`src/rtl/signed_divider.sv`:
```
// Sequential signed restoring divider: one quotient bit per cycle, then a sign fix.
// Optional divide-by-zero flag port dz enabled by defining DIVIDER_DZ_FLAG_EN.
module signed_divider #(
    parameter int SIZE = 8
) (
    input  logic              clk,
    input  logic              reset,
    input  logic              start,
    input  logic [SIZE-1:0]   data_in,
    output logic [2*SIZE-1:0] data_out,
    output logic              done
`ifdef DIVIDER_DZ_FLAG_EN
    ,
    output logic              dz
`endif
);

    localparam int CNT_W = $clog2(SIZE + 1);

    localparam logic [2:0] S_IDLE   = 3'd0;
    localparam logic [2:0] S_LOAD_A = 3'd1;
    localparam logic [2:0] S_LOAD_B = 3'd2;
    localparam logic [2:0] S_CALC   = 3'd3;
    localparam logic [2:0] S_FIX    = 3'd4;
    localparam logic [2:0] S_DONE   = 3'd5;

    logic [2:0]        state_q, state_d;
    logic [CNT_W-1:0]  count_q, count_d;
    logic              a_neg_q, a_neg_d;
    logic              b_neg_q, b_neg_d;
    logic [SIZE-1:0]   quo_q, quo_d;
    logic [SIZE-1:0]   rem_q, rem_d;
    logic [SIZE-1:0]   div_q, div_d;
    logic [2*SIZE-1:0] data_out_q, data_out_d;
    logic              done_q, done_d;
`ifdef DIVIDER_DZ_FLAG_EN
    logic              dz_q, dz_d;
`endif

    // Magnitudes fit in SIZE unsigned bits: |-2^(SIZE-1)| = 2^(SIZE-1).
    logic [SIZE-1:0] in_mag;
    logic [SIZE:0]   shifted;
    logic            take;
    logic            div_zero;

    // Operand magnitude and restoring-division trial step.
    always_comb begin
        in_mag   = data_in[SIZE-1] ? ({SIZE{1'b0}} - data_in) : data_in;
        shifted  = {rem_q, quo_q[SIZE-1]};
        take     = (shifted >= {1'b0, div_q});
        div_zero = (div_q == {SIZE{1'b0}});
    end

    // Next-state and datapath control.
    always_comb begin
        state_d    = state_q;
        count_d    = count_q;
        a_neg_d    = a_neg_q;
        b_neg_d    = b_neg_q;
        quo_d      = quo_q;
        rem_d      = rem_q;
        div_d      = div_q;
        data_out_d = data_out_q;
        done_d     = 1'b0;
`ifdef DIVIDER_DZ_FLAG_EN
        dz_d       = 1'b0;
`endif
        unique case (state_q)
            S_IDLE: begin
                if (start) begin
                    state_d = S_LOAD_A;
                end
            end
            S_LOAD_A: begin
                a_neg_d = data_in[SIZE-1];
                quo_d   = in_mag;
                rem_d   = {SIZE{1'b0}};
                state_d = S_LOAD_B;
            end
            S_LOAD_B: begin
                b_neg_d = data_in[SIZE-1];
                div_d   = in_mag;
                count_d = CNT_W'(SIZE);
                state_d = S_CALC;
            end
            S_CALC: begin
                // A zero divisor leaves |dividend| intact in quo for FIX.
                if (!div_zero) begin
                    rem_d = take ? (shifted[SIZE-1:0] - div_q)
                                 : shifted[SIZE-1:0];
                    quo_d = {quo_q[SIZE-2:0], take};
                end
                count_d = count_q - CNT_W'(1);
                if (count_q == CNT_W'(1)) begin
                    state_d = S_FIX;
                end
            end
            S_FIX: begin
                if (div_zero) begin
                    quo_d = {SIZE{1'b1}};
                    rem_d = a_neg_q ? ({SIZE{1'b0}} - quo_q) : quo_q;
                end else begin
                    quo_d = (a_neg_q ^ b_neg_q) ? ({SIZE{1'b0}} - quo_q)
                                                : quo_q;
                    rem_d = a_neg_q ? ({SIZE{1'b0}} - rem_q) : rem_q;
                end
                state_d = S_DONE;
            end
            S_DONE: begin
                data_out_d = {rem_q, quo_q};
                done_d     = 1'b1;
`ifdef DIVIDER_DZ_FLAG_EN
                dz_d       = div_zero;
`endif
                state_d    = S_IDLE;
            end
            default: begin
                state_d = S_IDLE;
            end
        endcase
    end

    // State registers with asynchronous clear.
    always_ff @(posedge clk or posedge reset) begin
        if (reset) begin
            state_q    <= S_IDLE;
            count_q    <= '0;
            a_neg_q    <= 1'b0;
            b_neg_q    <= 1'b0;
            quo_q      <= '0;
            rem_q      <= '0;
            div_q      <= '0;
            data_out_q <= '0;
            done_q     <= 1'b0;
`ifdef DIVIDER_DZ_FLAG_EN
            dz_q       <= 1'b0;
`endif
        end else begin
            state_q    <= state_d;
            count_q    <= count_d;
            a_neg_q    <= a_neg_d;
            b_neg_q    <= b_neg_d;
            quo_q      <= quo_d;
            rem_q      <= rem_d;
            div_q      <= div_d;
            data_out_q <= data_out_d;
            done_q     <= done_d;
`ifdef DIVIDER_DZ_FLAG_EN
            dz_q       <= dz_d;
`endif
        end
    end

    assign data_out = data_out_q;
    assign done     = done_q;
`ifdef DIVIDER_DZ_FLAG_EN
    assign dz       = dz_q;
`endif

endmodule
```
`config.mk`:
```
export PLATFORM = asap7
export DESIGN_NAME = signed_divider
export DESIGN_NICKNAME = d
export VERILOG_FILES = /design/src/rtl/signed_divider.sv
export SDC_FILE = /design/constraint.sdc
export NUM_CORES = 1
export LEC_CHECK = 0
export ABC_AREA = 1
export ABC_CLOCK_PERIOD_IN_PS = 270
export BUFFER_PORTS_ARGS = -buffer_cell BUFx2_ASAP7_75t_R
export CAP_MARGIN = 20
export CORE_MARGIN = 1
export CORE_UTILIZATION = 55
export CORNER = TC
export CTS_CLUSTER_DIAMETER = 5
export DETAILED_ROUTE_END_ITERATION = 10
export PLACE_DENSITY = 0.82
export SLEW_MARGIN = 25
export SYNTH_ARGS = -nofsm -noshare
export SYNTH_HDL_FRONTEND = slang
export SYNTH_SLANG_ARGS = --single-unit
```
`constraint.sdc`:
```
# times in ps, capacitances in fF
create_clock -name clk -period 270 [get_ports clk]
set_input_delay 13.5 -clock clk [delete_from_list [all_inputs] [get_ports clk]]
set_output_delay 13.5 -clock clk [all_outputs]
set_load 1 [all_outputs]
```
# ---- Yosys cells after proc, flatten, opt, wreduce, memory -nomap -nowiden
# Index checks and enable logic that the tools add are counted.
dict set report word_totals {
  input_bits 11
  register_bits 50
  out_inout_bits 17
}
dict set report op_classes {
  n_eq_ne 11
  add_sub_neg 5
  bitwise_logic 1
  mux 16
  magnitude_cmp 1
  n_reduce_logical 7
}
# operator n
set op_table {}
lappend op_table {{$mux 8} 9}
lappend op_table {{$pmux 8 s3} 2}
lappend op_table {{$sub 1x8->8 const A} 3}
lappend op_table {{$pmux 3 s5} 1}
lappend op_table {{$ge 9x8->1} 1}
lappend op_table {{$logic_not 8->1} 1}
lappend op_table {{$pmux 4 s2} 1}
lappend op_table {{$sub 8x8->8} 1}
lappend op_table {{$eq 3x2->1 const B} 2}
lappend op_table {{$eq 3x3->1 const B} 2}
lappend op_table {{$mux 3} 2}
lappend op_table {{$ne 2x2->1 const B} 3}
lappend op_table {{$ne 3x3->1 const B} 2}
lappend op_table {{$reduce_and 3->1} 2}
lappend op_table {{$eq 4x1->1 const B} 1}
lappend op_table {{$sub 4x1->4 const B} 1}
lappend op_table {{$eq 3x1->1 const B} 1}
lappend op_table {{$logic_not 3->1} 1}
lappend op_table {{$reduce_bool 3->1} 1}
lappend op_table {{$reduce_and 2->1} 1}
lappend op_table {{$reduce_bool 2->1} 1}
lappend op_table {{$mux 1} 1}
lappend op_table {{$xor 1x1->1} 1}

# ---- Longest topological paths before layout
# Gate-level depths: netlist of run 1.
dict set report depth {
  word_depth 4
  ltp_mapped 12
}

# ---- Worst setup path before layout of run 1
# Ideal clock, no wire load.
dict set report synth_path {
  kind {register to register}
  startpoint {reg state_q[0]}
  endpoint {reg quo_q[3]}
  required_ps 241.4
  setup_ps 28.6
  stages_incl_launch_ff 10
  path_slack_ps -29.0
  arrival_ps 270.4
  cell_sequence {DFFASRHQNx1 > INVx2 > AND3x1 > BUFx6f > INVx3 > OAI21x1 > NOR2x2 > BUFx3 > OA21x2 > AOI22x1}
}
dict set report synth_between {
  elab_chain_cells 3
  elab_cells_between_ends 8
  classes_between {eq/ne: 5; mux: 1; reduce/logical: 2}
}
# item line
set synth_rtl {}
lappend synth_rtl {{from (decl)} 27} ;# logic [2:0] state_q, state_d;
lappend synth_rtl {{from (signal assigned)} 139} ;# state_q <= state_d;
lappend synth_rtl {{$eq 3x3->1 (tied with other cells)} 68} ;# unique case (state_q)
lappend synth_rtl {{$ne 3x3->1 (no source line) (tied with other cells)} n/a}
lappend synth_rtl {{$reduce_and 3->1 (no source line)} n/a}
lappend synth_rtl {{to (signal assigned)} 143} ;# quo_q <= quo_d;
lappend synth_rtl {{to (decl)} 31} ;# logic [SIZE-1:0] quo_q, quo_d;
# Parallel ways exist; a longest one is shown, timed or not.
# A chain may end at the register's enable or synchronous reset.

# ---- Worst setup path after layout of run 1
dict set report layout_path {
  startpoint {reg rem_q[1]}
  endpoint {reg rem_q[6]}
}
dict set report layout_between {
  elab_chain_cells 4
  elab_cells_between_ends 8
  classes_between {add/sub: 2; order compare: 1; mux: 5}
}
# item line
set layout_rtl {}
lappend layout_rtl {{from (decl)} 32} ;# logic [SIZE-1:0] rem_q, rem_d;
lappend layout_rtl {{from (signal assigned)} 144} ;# rem_q <= rem_d;
lappend layout_rtl {{$sub 1x8->8 (tied with other cells)} 105} ;# rem_d = a_neg_q ? ({SIZE{1'b0}} - rem_q) : rem_q;
lappend layout_rtl {{$mux 8 (on tied branches)} {105, 89}}
lappend layout_rtl {{$mux 8 (on tied branches)} {99, 88}}
lappend layout_rtl {{$pmux 8 s3 *} 68}
# Every way passes the cells marked *; elsewhere a longest branch is shown, timed or not. The select of a mux whose other input is x is not followed.

==> flow_summary.ini, run 1 <==
[run_status]
outcome = complete, but fails checks
violations = negative setup slack

[cts]
cts_tree = done
cts_num_sinks = 50
worstSkewPairLatency_ps = 63
cts_max_level = 2
cts_made_buffers = 5
path_clk_slew_ps = 52
root_buffer = BUFx2
clk_path_buf_depth = 2

[detailed_routing]
drtIter0Drc = 114
wire_per_inst_um = 1.71
dr_total_vias = 4477
post-route-drc-count = 0
drtAntennaViolNets = 0
m4WireLength_um = 108
wl_m2_um = 412
via_per_inst = 6.28
routed_wl_mm = 1.22
first_pass_iters = 3
wl_m3_um = 678

[timing]
setup_viol = 15
period_needed_ps = 301
rsz0062_at_grt = yes
maxSlewHeadroom_pct = 51.2
fin_crit_sh_pct = 111
fin_worst_skew_ps = 9.37
worst_slew_pin_slew_ps = 156
setup_ws_ps = -30.7
slew_viol_final = 0
clock.fmax_mhz = 3330
finalHoldViolations = 0

[worst_setup_path]
arrival_ps = 347
critPathRequiredTime_ps = 317
reg2reg_to = rem_q[6]$_DFFE_PP0P_
startpoint_type = flop
crit-reg2reg-launch = rem_q[1]$_DFFE_PP0P_
path_class = flop to flop
path_common_cell = NAND2x1
path_cells = INVx3 > NAND2x2 > NAND2x1 > NOR2x1 > NAND2x1 > INVx1 > AOI21x1 > NAND2x2 > NAND2x1 > NAND2x1 > AOI21x1
max_stage_delay_ps = 91
critical_path.max_fanout = 9
crit_path_end_kind = flop
r2r_cells = 11
cp_slowest_cell = DFFASRHQNx1
r2r_slack_ps = -31

[final_layout]
num-nets-final = 650
syn_to_final_growth_pct = 27.7
drive_above_1_share_pct = 37.4
design_area_um2 = 73.9
fin_cells = 713
diodes = 0

[global_routing]
grt_pass1_wl_mm = 2.03
grt_remaining_overflow = 0
grt_pass1_vias = 4406
grtUsageTotal_pct = 10.3
grt_max_degree = 51

[worst_hold_path]
min_from = data_in[2]
hold_end = div_q[2]$_DFFE_PP0P_
hold_depth = 4
hold_class = input port to flop

[flow_run]
drv_cap = 0

[die]
rows = 37
start_util_pct = 56.8
core_area_um2 = 102
io_pins = 28
die_w_um = 12.3
dieHeight_um = 12.3
die_area_um2 = 150

[yosys]
synth_warnings = 1
synthTopCellsByCount = 63 x NOR2x1, 60 x INVx1, 50 x DFFASRHQNx1
synthTopCellsByArea = DFFASRHQNx1 33%, NOR2x1 9.5%, AOI21x1 8.5%, AO21x1 6.6%, NAND2x1 6.5%
yosysMostFrequentCell = NOR2x1
synth_comb_area_leader = simple AND/OR/NAND/NOR gates
post-synth-top-area-fraction_pct = 32.7
yosys.area_share.simple_pct = 26.6
postSynth.asyncResetShare_pct = 100
ys_seq_area_share_pct = 32.7
postSynthCellCount = 460
ys_seq_elements = 50
synth_ff_type = DFFASRHQNx1
syn_area_um2 = 57.9
synth.largest_area_cell = DFFASRHQNx1
synth_adder_area_share_pct = 0.353
synth_cell_types = 33
synthXorXnorAreaFrac_pct = 6.37
synth_compound_area_share_pct = 24.7
syn_avg_cell_area_um2 = 0.126

[placement]
place_inst = 687
io_buffers = 27
dpl_cell_area_um2 = 71.2
gp_congestion = 0.572
dp_hpwl_um = 969

[power]
powerDensity_mw_per_mm2 = 31400
power.leakage_nw = 54.4
vdd_drop_max_v = 0.0137
## routing by layer
metal	GRT usage, %	part of all wire [%]	vias up
M7	0	0	-
M4	1.98	8.9	27
M6	0	0	0
M5	1.46	1.5	0
M2	22.3	34	2424
M3	23.7	56	258
M1	-	-	1768
## kinds of logic after synthesis
logic type,count (synthesis)
XOR/XNOR,23
adder cells (fa/ha/maj),1
AND/OR/NAND/NOR,160
AO/OA/AOI/OAI,134
other,1
flip-flops,50
buffers and inverters,91
## worst max-delay path, delay by kind of cell, from the launching register on
family | cells | cell delay [ps]
AO/OA/AOI/OAI | 2 | 29
buffers and inverters | 2 | 32
AND/OR/NAND/NOR | 7 | 132
flip-flops | 1 | 91
## through the flow
stage / setup WS (ps) / hold slack [ps] / utilization, % / TNS, ps / total power [mW]
floorplan: -27.0 / 21.4 / - / -266 / 1.71
global placement: -17.4 / 47.0 / 69.8 / -118 / 2.12
detailed placement: -24.7 / 48.2 / 69.8 / -184 / 2.15
CTS: -27.3 / 2.15 / 72.2 / -218 / 2.30
global route: -40.6 / 0.408 / 72.5 / -380 / 2.41
finish: -30.7 / 1.44 / 72.5 / -275 / 2.32
## worst max-delay path by stage
stage	start	endpoint	slack, ps	cells past startpoint
floorplan	rem_q[3]$_DFFE_PP0P_	rem_q[6]$_DFFE_PP0P_	-27	11
global placement	rem_q[0]$_DFFE_PP0P_	rem_q[6]$_DFFE_PP0P_	-17	10
detailed placement	rem_q[0]$_DFFE_PP0P_	rem_q[6]$_DFFE_PP0P_	-25	10
CTS	rem_q[0]$_DFFE_PP0P_	rem_q[6]$_DFFE_PP0P_	-27	10
global route	rem_q[1]$_DFFE_PP0P_	rem_q[6]$_DFFE_PP0P_	-41	11
finish	rem_q[1]$_DFFE_PP0P_	rem_q[6]$_DFFE_PP0P_	-31	11
## layout make-up
type | instances | area, um^2
Clock inverter | 3 | 0.510
Tap cell | 74 | 2.16
Sequential cell | 50 | 19.0
Tie cell | 50 | 2.19
Clock buffer | 5 | 0.365
Timing Repair Buffer | 141 | 12.5
Inverter | 71 | 3.47
Multi-Input combinational cell | 319 | 33.8
Fill cell | 463 | 28.0
## power by group
part	total (mW)	switching [mW]	internal [mW]
clock network	0.106	0.0802	0.0262
logic	1.74	0.890	0.849
registers	0.472	0.0980	0.374
## sequential cells by signal, summed over array words and instances, names as in the netlist
name / flops
data_out: 16
div_q: 8
quo_q: 8
rem_q: 8
count_q: 4
state_q: 3
a_neg_q: 1
b_neg_q: 1
done: 1
## placed cells by master, fill, tap and decap left out, drive strengths merged, types with 2 or more instances in the layout
master and instances:
AOI21 42, OAI21 21, AND3 7, OR3 8, NAND2 48, XNOR2 7, NOR3 2, NOR2 68
AND4 3, XOR2 16, DFFASRHQN 50, OA211 3, INV 73, AND2 17, AO21 45, OA21 17
BUF 146, AOI22 3, NAND3 8, TIEHI 50
## what timing repair did
action	in CTS	in global routing
endpoints found under the setup margin	18	17
cloned	1	0
pin swaps	9	0
setup buffers	7	3
gates resized for setup	8	1
hold buffers	7	0
hold endpoints to repair	58	0
(Power assumes the default switching activity.)
==> run 2, diff against run 1 <==
Settings changed: SKIP_LAST_GASP set to 1.
==> run 2 against run 1 <==
  * Total power about the same
  * Largest power group unchanged
  * Clock-buffer cell count is the same
  * Global-route usage unchanged
  * Fmax decreased by 0.10%
  * Non-clock buffer count is the same
  * Highest routed layer unchanged
  * Hold slack worse by 0.41 ps
  * The run still ends with negative setup slack unresolved
==> flow_summary.ini, run 2 (same netlist as run 1, synthesis figures left out) <==
[timing]
finalHoldViolations = 0
fin_crit_sh_pct = 112
period_needed_ps = 301
setup_tns_ps = -275
setup_ws_ps = -31.1
clock.fmax_mhz = 3320
rsz0062_at_grt = yes
slew_viol_final = 0
holdWs_ps = 1.03
fin_worst_skew_ps = 9.31
worst_slew_pin_slew_ps = 162
maxSlewHeadroom_pct = 49.2
setup_viol = 15

[die]
core_area_um2 = 102
io_pins = 28
die_w_um = 12.3
dieHeight_um = 12.3
die_area_um2 = 150
start_util_pct = 56.8
rows = 37

[final_layout]
largest_register_ffs = 16
postLayoutCoreUtil_pct = 72.5
mostFrequentLayoutCell = BUFx3
fin_cells = 713
final_cell_mix = 96 x BUFx3, 63 x NOR2x1, 56 x INVx1, 50 x DFFASRHQNx1, 50 x TIEHIx1
num-nets-final = 650
diodes = 0
syn_to_final_growth_pct = 27.7
drive_above_1_share_pct = 37.4

[detailed_routing]
routed_wl_mm = 1.22
via_per_inst = 6.28
top_layer = M5
m4WireLength_um = 99
drtAntennaViolNets = 0
dr_total_vias = 4480
wl_m3_um = 683
post-route-drc-count = 0
wl_m2_um = 418
wire_per_inst_um = 1.71
first_pass_iters = 3
drtIter0Drc = 111

[cts]
cts_tree = done
cts_num_sinks = 50
cts_max_level = 2
clk_path_buf_depth = 2
worstSkewPairLatency_ps = 63
cts_made_buffers = 5
path_clk_slew_ps = 53
root_buffer = BUFx2

[global_routing]
grt_pass1_wl_mm = 2.03
grtUsageTotal_pct = 10.3
grt_remaining_overflow = 0
grt_pass1_vias = 4406
grt_max_degree = 51

[worst_setup_path]
path_cells = INVx3 > NAND2x2 > NAND2x1 > NOR2x1 > NAND2x1 > INVx1 > AOI21x1 > NAND2x2 > NAND2x1 > NAND2x1 > AOI21x1
crit_path_end_kind = flop
max_stage_delay_ps = 91
cp_slowest_cell = DFFASRHQNx1
startpoint_type = flop
arrival_ps = 348
path_common_cell = NAND2x1
critical_path.max_fanout = 9
critPathRequiredTime_ps = 316
path_class = flop to flop

[placement]
place_inst = 687
io_buffers = 27
place_ws_ps = -24.7
dp_hpwl_um = 969
gp_congestion = 0.572

[run_status]
outcome = complete, but fails checks
violations = negative setup slack

[worst_hold_path]
hold_class = input port to flop

[flow_run]
drv_cap = 0

[power]
vdd_drop_max_v = 0.0137
powerDensity_mw_per_mm2 = 31400
power.leakage_nw = 54.4
run 2: layer usage:
metal / vias up / global-route usage [%]
M7: - / 0
M4: 29 / 1.98
M6: 0 / 0
M3: 240 / 23.7
M2: 2443 / 22.3
M5: 0 / 1.46
M1: 1768 / -
run 2: path summary, 6_finish.rpt:
path	cells past startpoint	endpoint	from	slack, ps
worst max register to register	11	rem_q[6]$_DFFE_PP0P_	rem_q[1]$_DFFE_PP0P_	-31
worst min-delay path	4	div_q[2]$_DFFE_PP0P_	data_in[2]	1
worst max-delay path	11	rem_q[6]$_DFFE_PP0P_	rem_q[1]$_DFFE_PP0P_	-31
worst min register to register	1	count_q[0]$_DFFE_PP0P_	count_q[0]$_DFFE_PP0P_	64
min in group asynchronous	4	data_out[10]$_DFFE_PP0P_	reset	2
max in group asynchronous	4	div_q[6]$_DFFE_PP0P_	reset	220
run 2: final cells by class:
class                           count  area, um^2
Clock buffer                        5       0.365
Clock inverter                      3       0.510
Fill cell                         463        28.0
Inverter                           71        3.47
Multi-Input combinational cell    319        33.8
Sequential cell                    50        19.0
Tap cell                           74        2.16
Tie cell                           50        2.19
Timing Repair Buffer              141        12.5
run 2: per-stage QoR:
stage	cell area, um^2	power [mW]
floorplan	60.2	1.71
global placement	71.2	2.12
detailed placement	71.2	2.15
CTS	73.6	2.30
global route	73.9	2.41
finish	73.9	2.32
run 2: critical path, delay by kind of cell, from the launching register on:
family | cells | cell delay (ps)
compound gates | 2 | 29
buf+inv | 2 | 32
simple gates | 7 | 132
flops | 1 | 91
run 2: timing repair:
item	in CTS	in global routing
gates resized for setup	8	1
pin swaps	8	0
setup buffers	7	3
hold buffers	7	0
setup endpoints to repair	18	18
gates cloned	1	0
hold endpoints to repair	58	0
run 2: power by group:
part           internal, mW  switching, mW
registers             0.374         0.0980
logic                 0.848          0.892
clock network        0.0262         0.0802
total                  1.25           1.07
==> run 3, diff against run 2 <==
Settings changed: ABC_AREA 1 to not set.
==> run 3 against run 2 <==
  * The run ends with negative hold slack, negative setup slack unresolved
  * Design area shrank 7.1%
  * Setup slack worse by 24 ps
  * Register-to-register slack worse by 24 ps
  * Clock power down 9.5%
  * First-iteration DRC count grew 4.5%
  * Critical path depth shrank 2
  * Critical path type unchanged
  * Largest cell class unchanged
  * Total power fell by 13%
  * Synthesized cell count decreased by 11%
  * Clock-buffer cell count is the same
  * Fmax shrank 7.5%
==> flow_summary.ini, run 3 <==
[global_routing]
grt_pass1_vias = 3956
grtUsageTotal_pct = 9.74
grt_pass1_wl_mm = 1.88
grt_remaining_overflow = 0
grt_max_degree = 51

[worst_setup_path]
arrival_ps = 372
reg2reg_to = rem_q[7]$_DFFE_PP0P_
startpoint_type = flop
max_stage_delay_ps = 76
cp_top_family = simple AND/OR/NAND/NOR gates
r2r_slack_ps = -55
crit_path_end_kind = flop
path_class = flop to flop
critPathRequiredTime_ps = 317
path_cells = XNOR2x2 > AND5x2 > NAND2x1 > OA211x2 > OAI21x1 > BUFx3 > OR3x1 > AND4x1 > AOI21x1
r2r_cells = 9
cp_slowest_cell = DFFASRHQNx1
critical_path_buf_inv_count = 1
crit-reg2reg-launch = rem_q[2]$_DFFE_PP0P_
critical_path.max_fanout = 8
critPathLaunch = rem_q[2]$_DFFE_PP0P_

[timing]
maxSlewHeadroom_pct = 31.8
finalHoldViolations = 2
fin_worst_skew_ps = 7.74
holdWs_ps = -0.942
fin_crit_sh_pct = 121
clock.fmax_mhz = 3070
worst_slew_pin_slew_ps = 218
rsz0062_at_grt = yes
period_needed_ps = 325
setup_ws_ps = -55.5
setup_viol = 16
slew_viol_final = 0

[placement]
gp_congestion = 0.588
io_buffers = 27
dp_hpwl_um = 884
place_inst = 617
dpl_cell_area_um2 = 66.4
place_ws_ps = -50.6

[yosys]
postSynth.asyncResetShare_pct = 100
syn_avg_cell_area_um2 = 0.134
synth.largest_area_cell = DFFASRHQNx1
syn_area_um2 = 55.0
synthTopCellsByCount = 50 x DFFASRHQNx1, 41 x INVx1, 36 x NAND2x1
ys_seq_area_share_pct = 34.5
synth_warnings = 1
yosysMostFrequentCell = DFFASRHQNx1
synth_ff_type = DFFASRHQNx1
postSynthCellCount = 411
synthTopCellsByArea = DFFASRHQNx1 34%, XNOR2x2 8.2%, OA21x2 5.9%, NAND2x1 5.7%, AO21x1 5.1%
post-synth-top-area-fraction_pct = 34.5
ys_seq_elements = 50
synth_cell_types = 37

[final_layout]
largest_register_ffs = 16
fin_cells = 645
postLayoutCoreUtil_pct = 71.1
multi_input_comb_area_um2 = 31.3
syn_to_final_growth_pct = 25.0
num-nets-final = 585
ff_latch_area_um2 = 19.0
diodes = 0
drive_above_1_share_pct = 46.2
final_cell_mix = 98 x BUFx3, 50 x DFFASRHQNx1, 50 x TIEHIx1, 41 x BUFx2, 38 x INVx1
num-fill-cells = 486
mostFrequentLayoutCell = BUFx3
design_area_um2 = 68.7

[power]
vdd_drop_max_v = 0.0100
power.leakage_nw = 55.6
power_frac_seq_pct = 21.6
internal_power_mw = 1.21
pwr-share-comb_pct = 73.6
pwr-share-clk_pct = 4.8
switchingPower_mw = 0.794
powerDensity_mw_per_mm2 = 29200
switching_share_pct = 39.6

[detailed_routing]
dr_total_vias = 4370
post-route-drc-count = 0
drtAntennaViolNets = 0
first_pass_iters = 4
drtIter0Drc = 116
wire_per_inst_um = 1.77
via_per_inst = 6.78
routed_wl_mm = 1.14

[flow_run]
drv_cap = 0

[die]
io_pins = 28
die_w_um = 12.0
rows = 36
dieHeight_um = 12.0
start_util_pct = 56.9
core_area_um2 = 96.6
die_area_um2 = 144

[cts]
clk_path_buf_depth = 2
cts_max_level = 2
cts_tree = done
cts_made_buffers = 5
root_buffer = BUFx2
worstSkewPairLatency_ps = 60
cts_num_sinks = 50
path_clk_slew_ps = 48

[worst_hold_path]
hold_class = input port to async pin

[run_status]
violations = negative hold slack, negative setup slack
outcome = complete, but fails checks
run 3: cell types whose count changed in the layout (fill, tap and decap cells not counted), moves of 14 or more:
| cell | delta |
|---|---|
| OA21x2 | +15 |
| NOR2x1 | -59 |
| XNOR2x2 | +21 |
| AND3x1 | +14 |
| AOI21x1 | -25 |
| INVx1 | -18 |
run 3: area by class of cell:
cell class	instances	area share, %
multi-input combinational	287	45.5
tie	50	3.18
tap	72	3.06
timing repair buffer	138	17.2
clock inverter	2	0.255
inverter	41	2.70
clock buffer	5	0.531
sequential	50	27.6
run 3: repair_timing:
item	CTS	global route
pin swaps	9	10
endpoints found under the setup margin	16	16
setup buffers	9	3
resized for setup	0	2
hold buffers	9	0
endpoints found under the hold margin	7	0
run 3: logic make-up after synthesis:
group	Yosys count	synth area share (%)
simple gates	123	20.5
flops	50	34.5
compound gates	126	25.4
other cells	1	0.0796
buf+inv	73	8.54
xor+xnor	34	9.98
fa+ha+maj	4	1.09
run 3: worst max-delay path by stage:
stage                           endpoint  slack, ps  depth (start not counted)
floorplan           rem_q[6]$_DFFE_PP0P_        -58                          9
global placement    rem_q[7]$_DFFE_PP0P_        -48                         10
detailed placement  rem_q[7]$_DFFE_PP0P_        -51                          9
CTS                 rem_q[7]$_DFFE_PP0P_        -55                          9
global route        rem_q[7]$_DFFE_PP0P_        -61                          9
finish              rem_q[7]$_DFFE_PP0P_        -55                          9
run 3: power groups by stage:
stage	clock network (mW)	registers [mW]	logic, mW
2_1_floorplan	0	0.439	1.10
3_3_place_gp	0	0.440	1.41
3_5_place_dp	0	0.443	1.43
4_1_cts	0.0977	0.433	1.46
5_1_grt	0.102	0.440	1.54
6_report	0.0959	0.434	1.48
run 3: stage by stage:
step	setup TNS (ps)	total power, mW
floorplan	-498	1.54
global placement	-549	1.85
detailed placement	-599	1.87
CTS	-618	1.99
global route	-752	2.08
finish	-670	2.01
run 3: layer usage:
metal	global-route usage, %	part of all wire [%]	routed length, um
M5	1.29	0.79	9
M4	1.87	11	131
M6	0	0	0
M7	0	0	0
M3	20.5	52	589
M2	23.4	36	411
run 3: worst register-to-register path, delay by kind of cell, from the launching register on:
family,cells,stage delay [ps]
AND/OR/NAND/NOR,4,91
AO/OA/AOI/OAI,3,71
flip-flops,1,76
XOR/XNOR,1,43
buffers and inverters,1,33
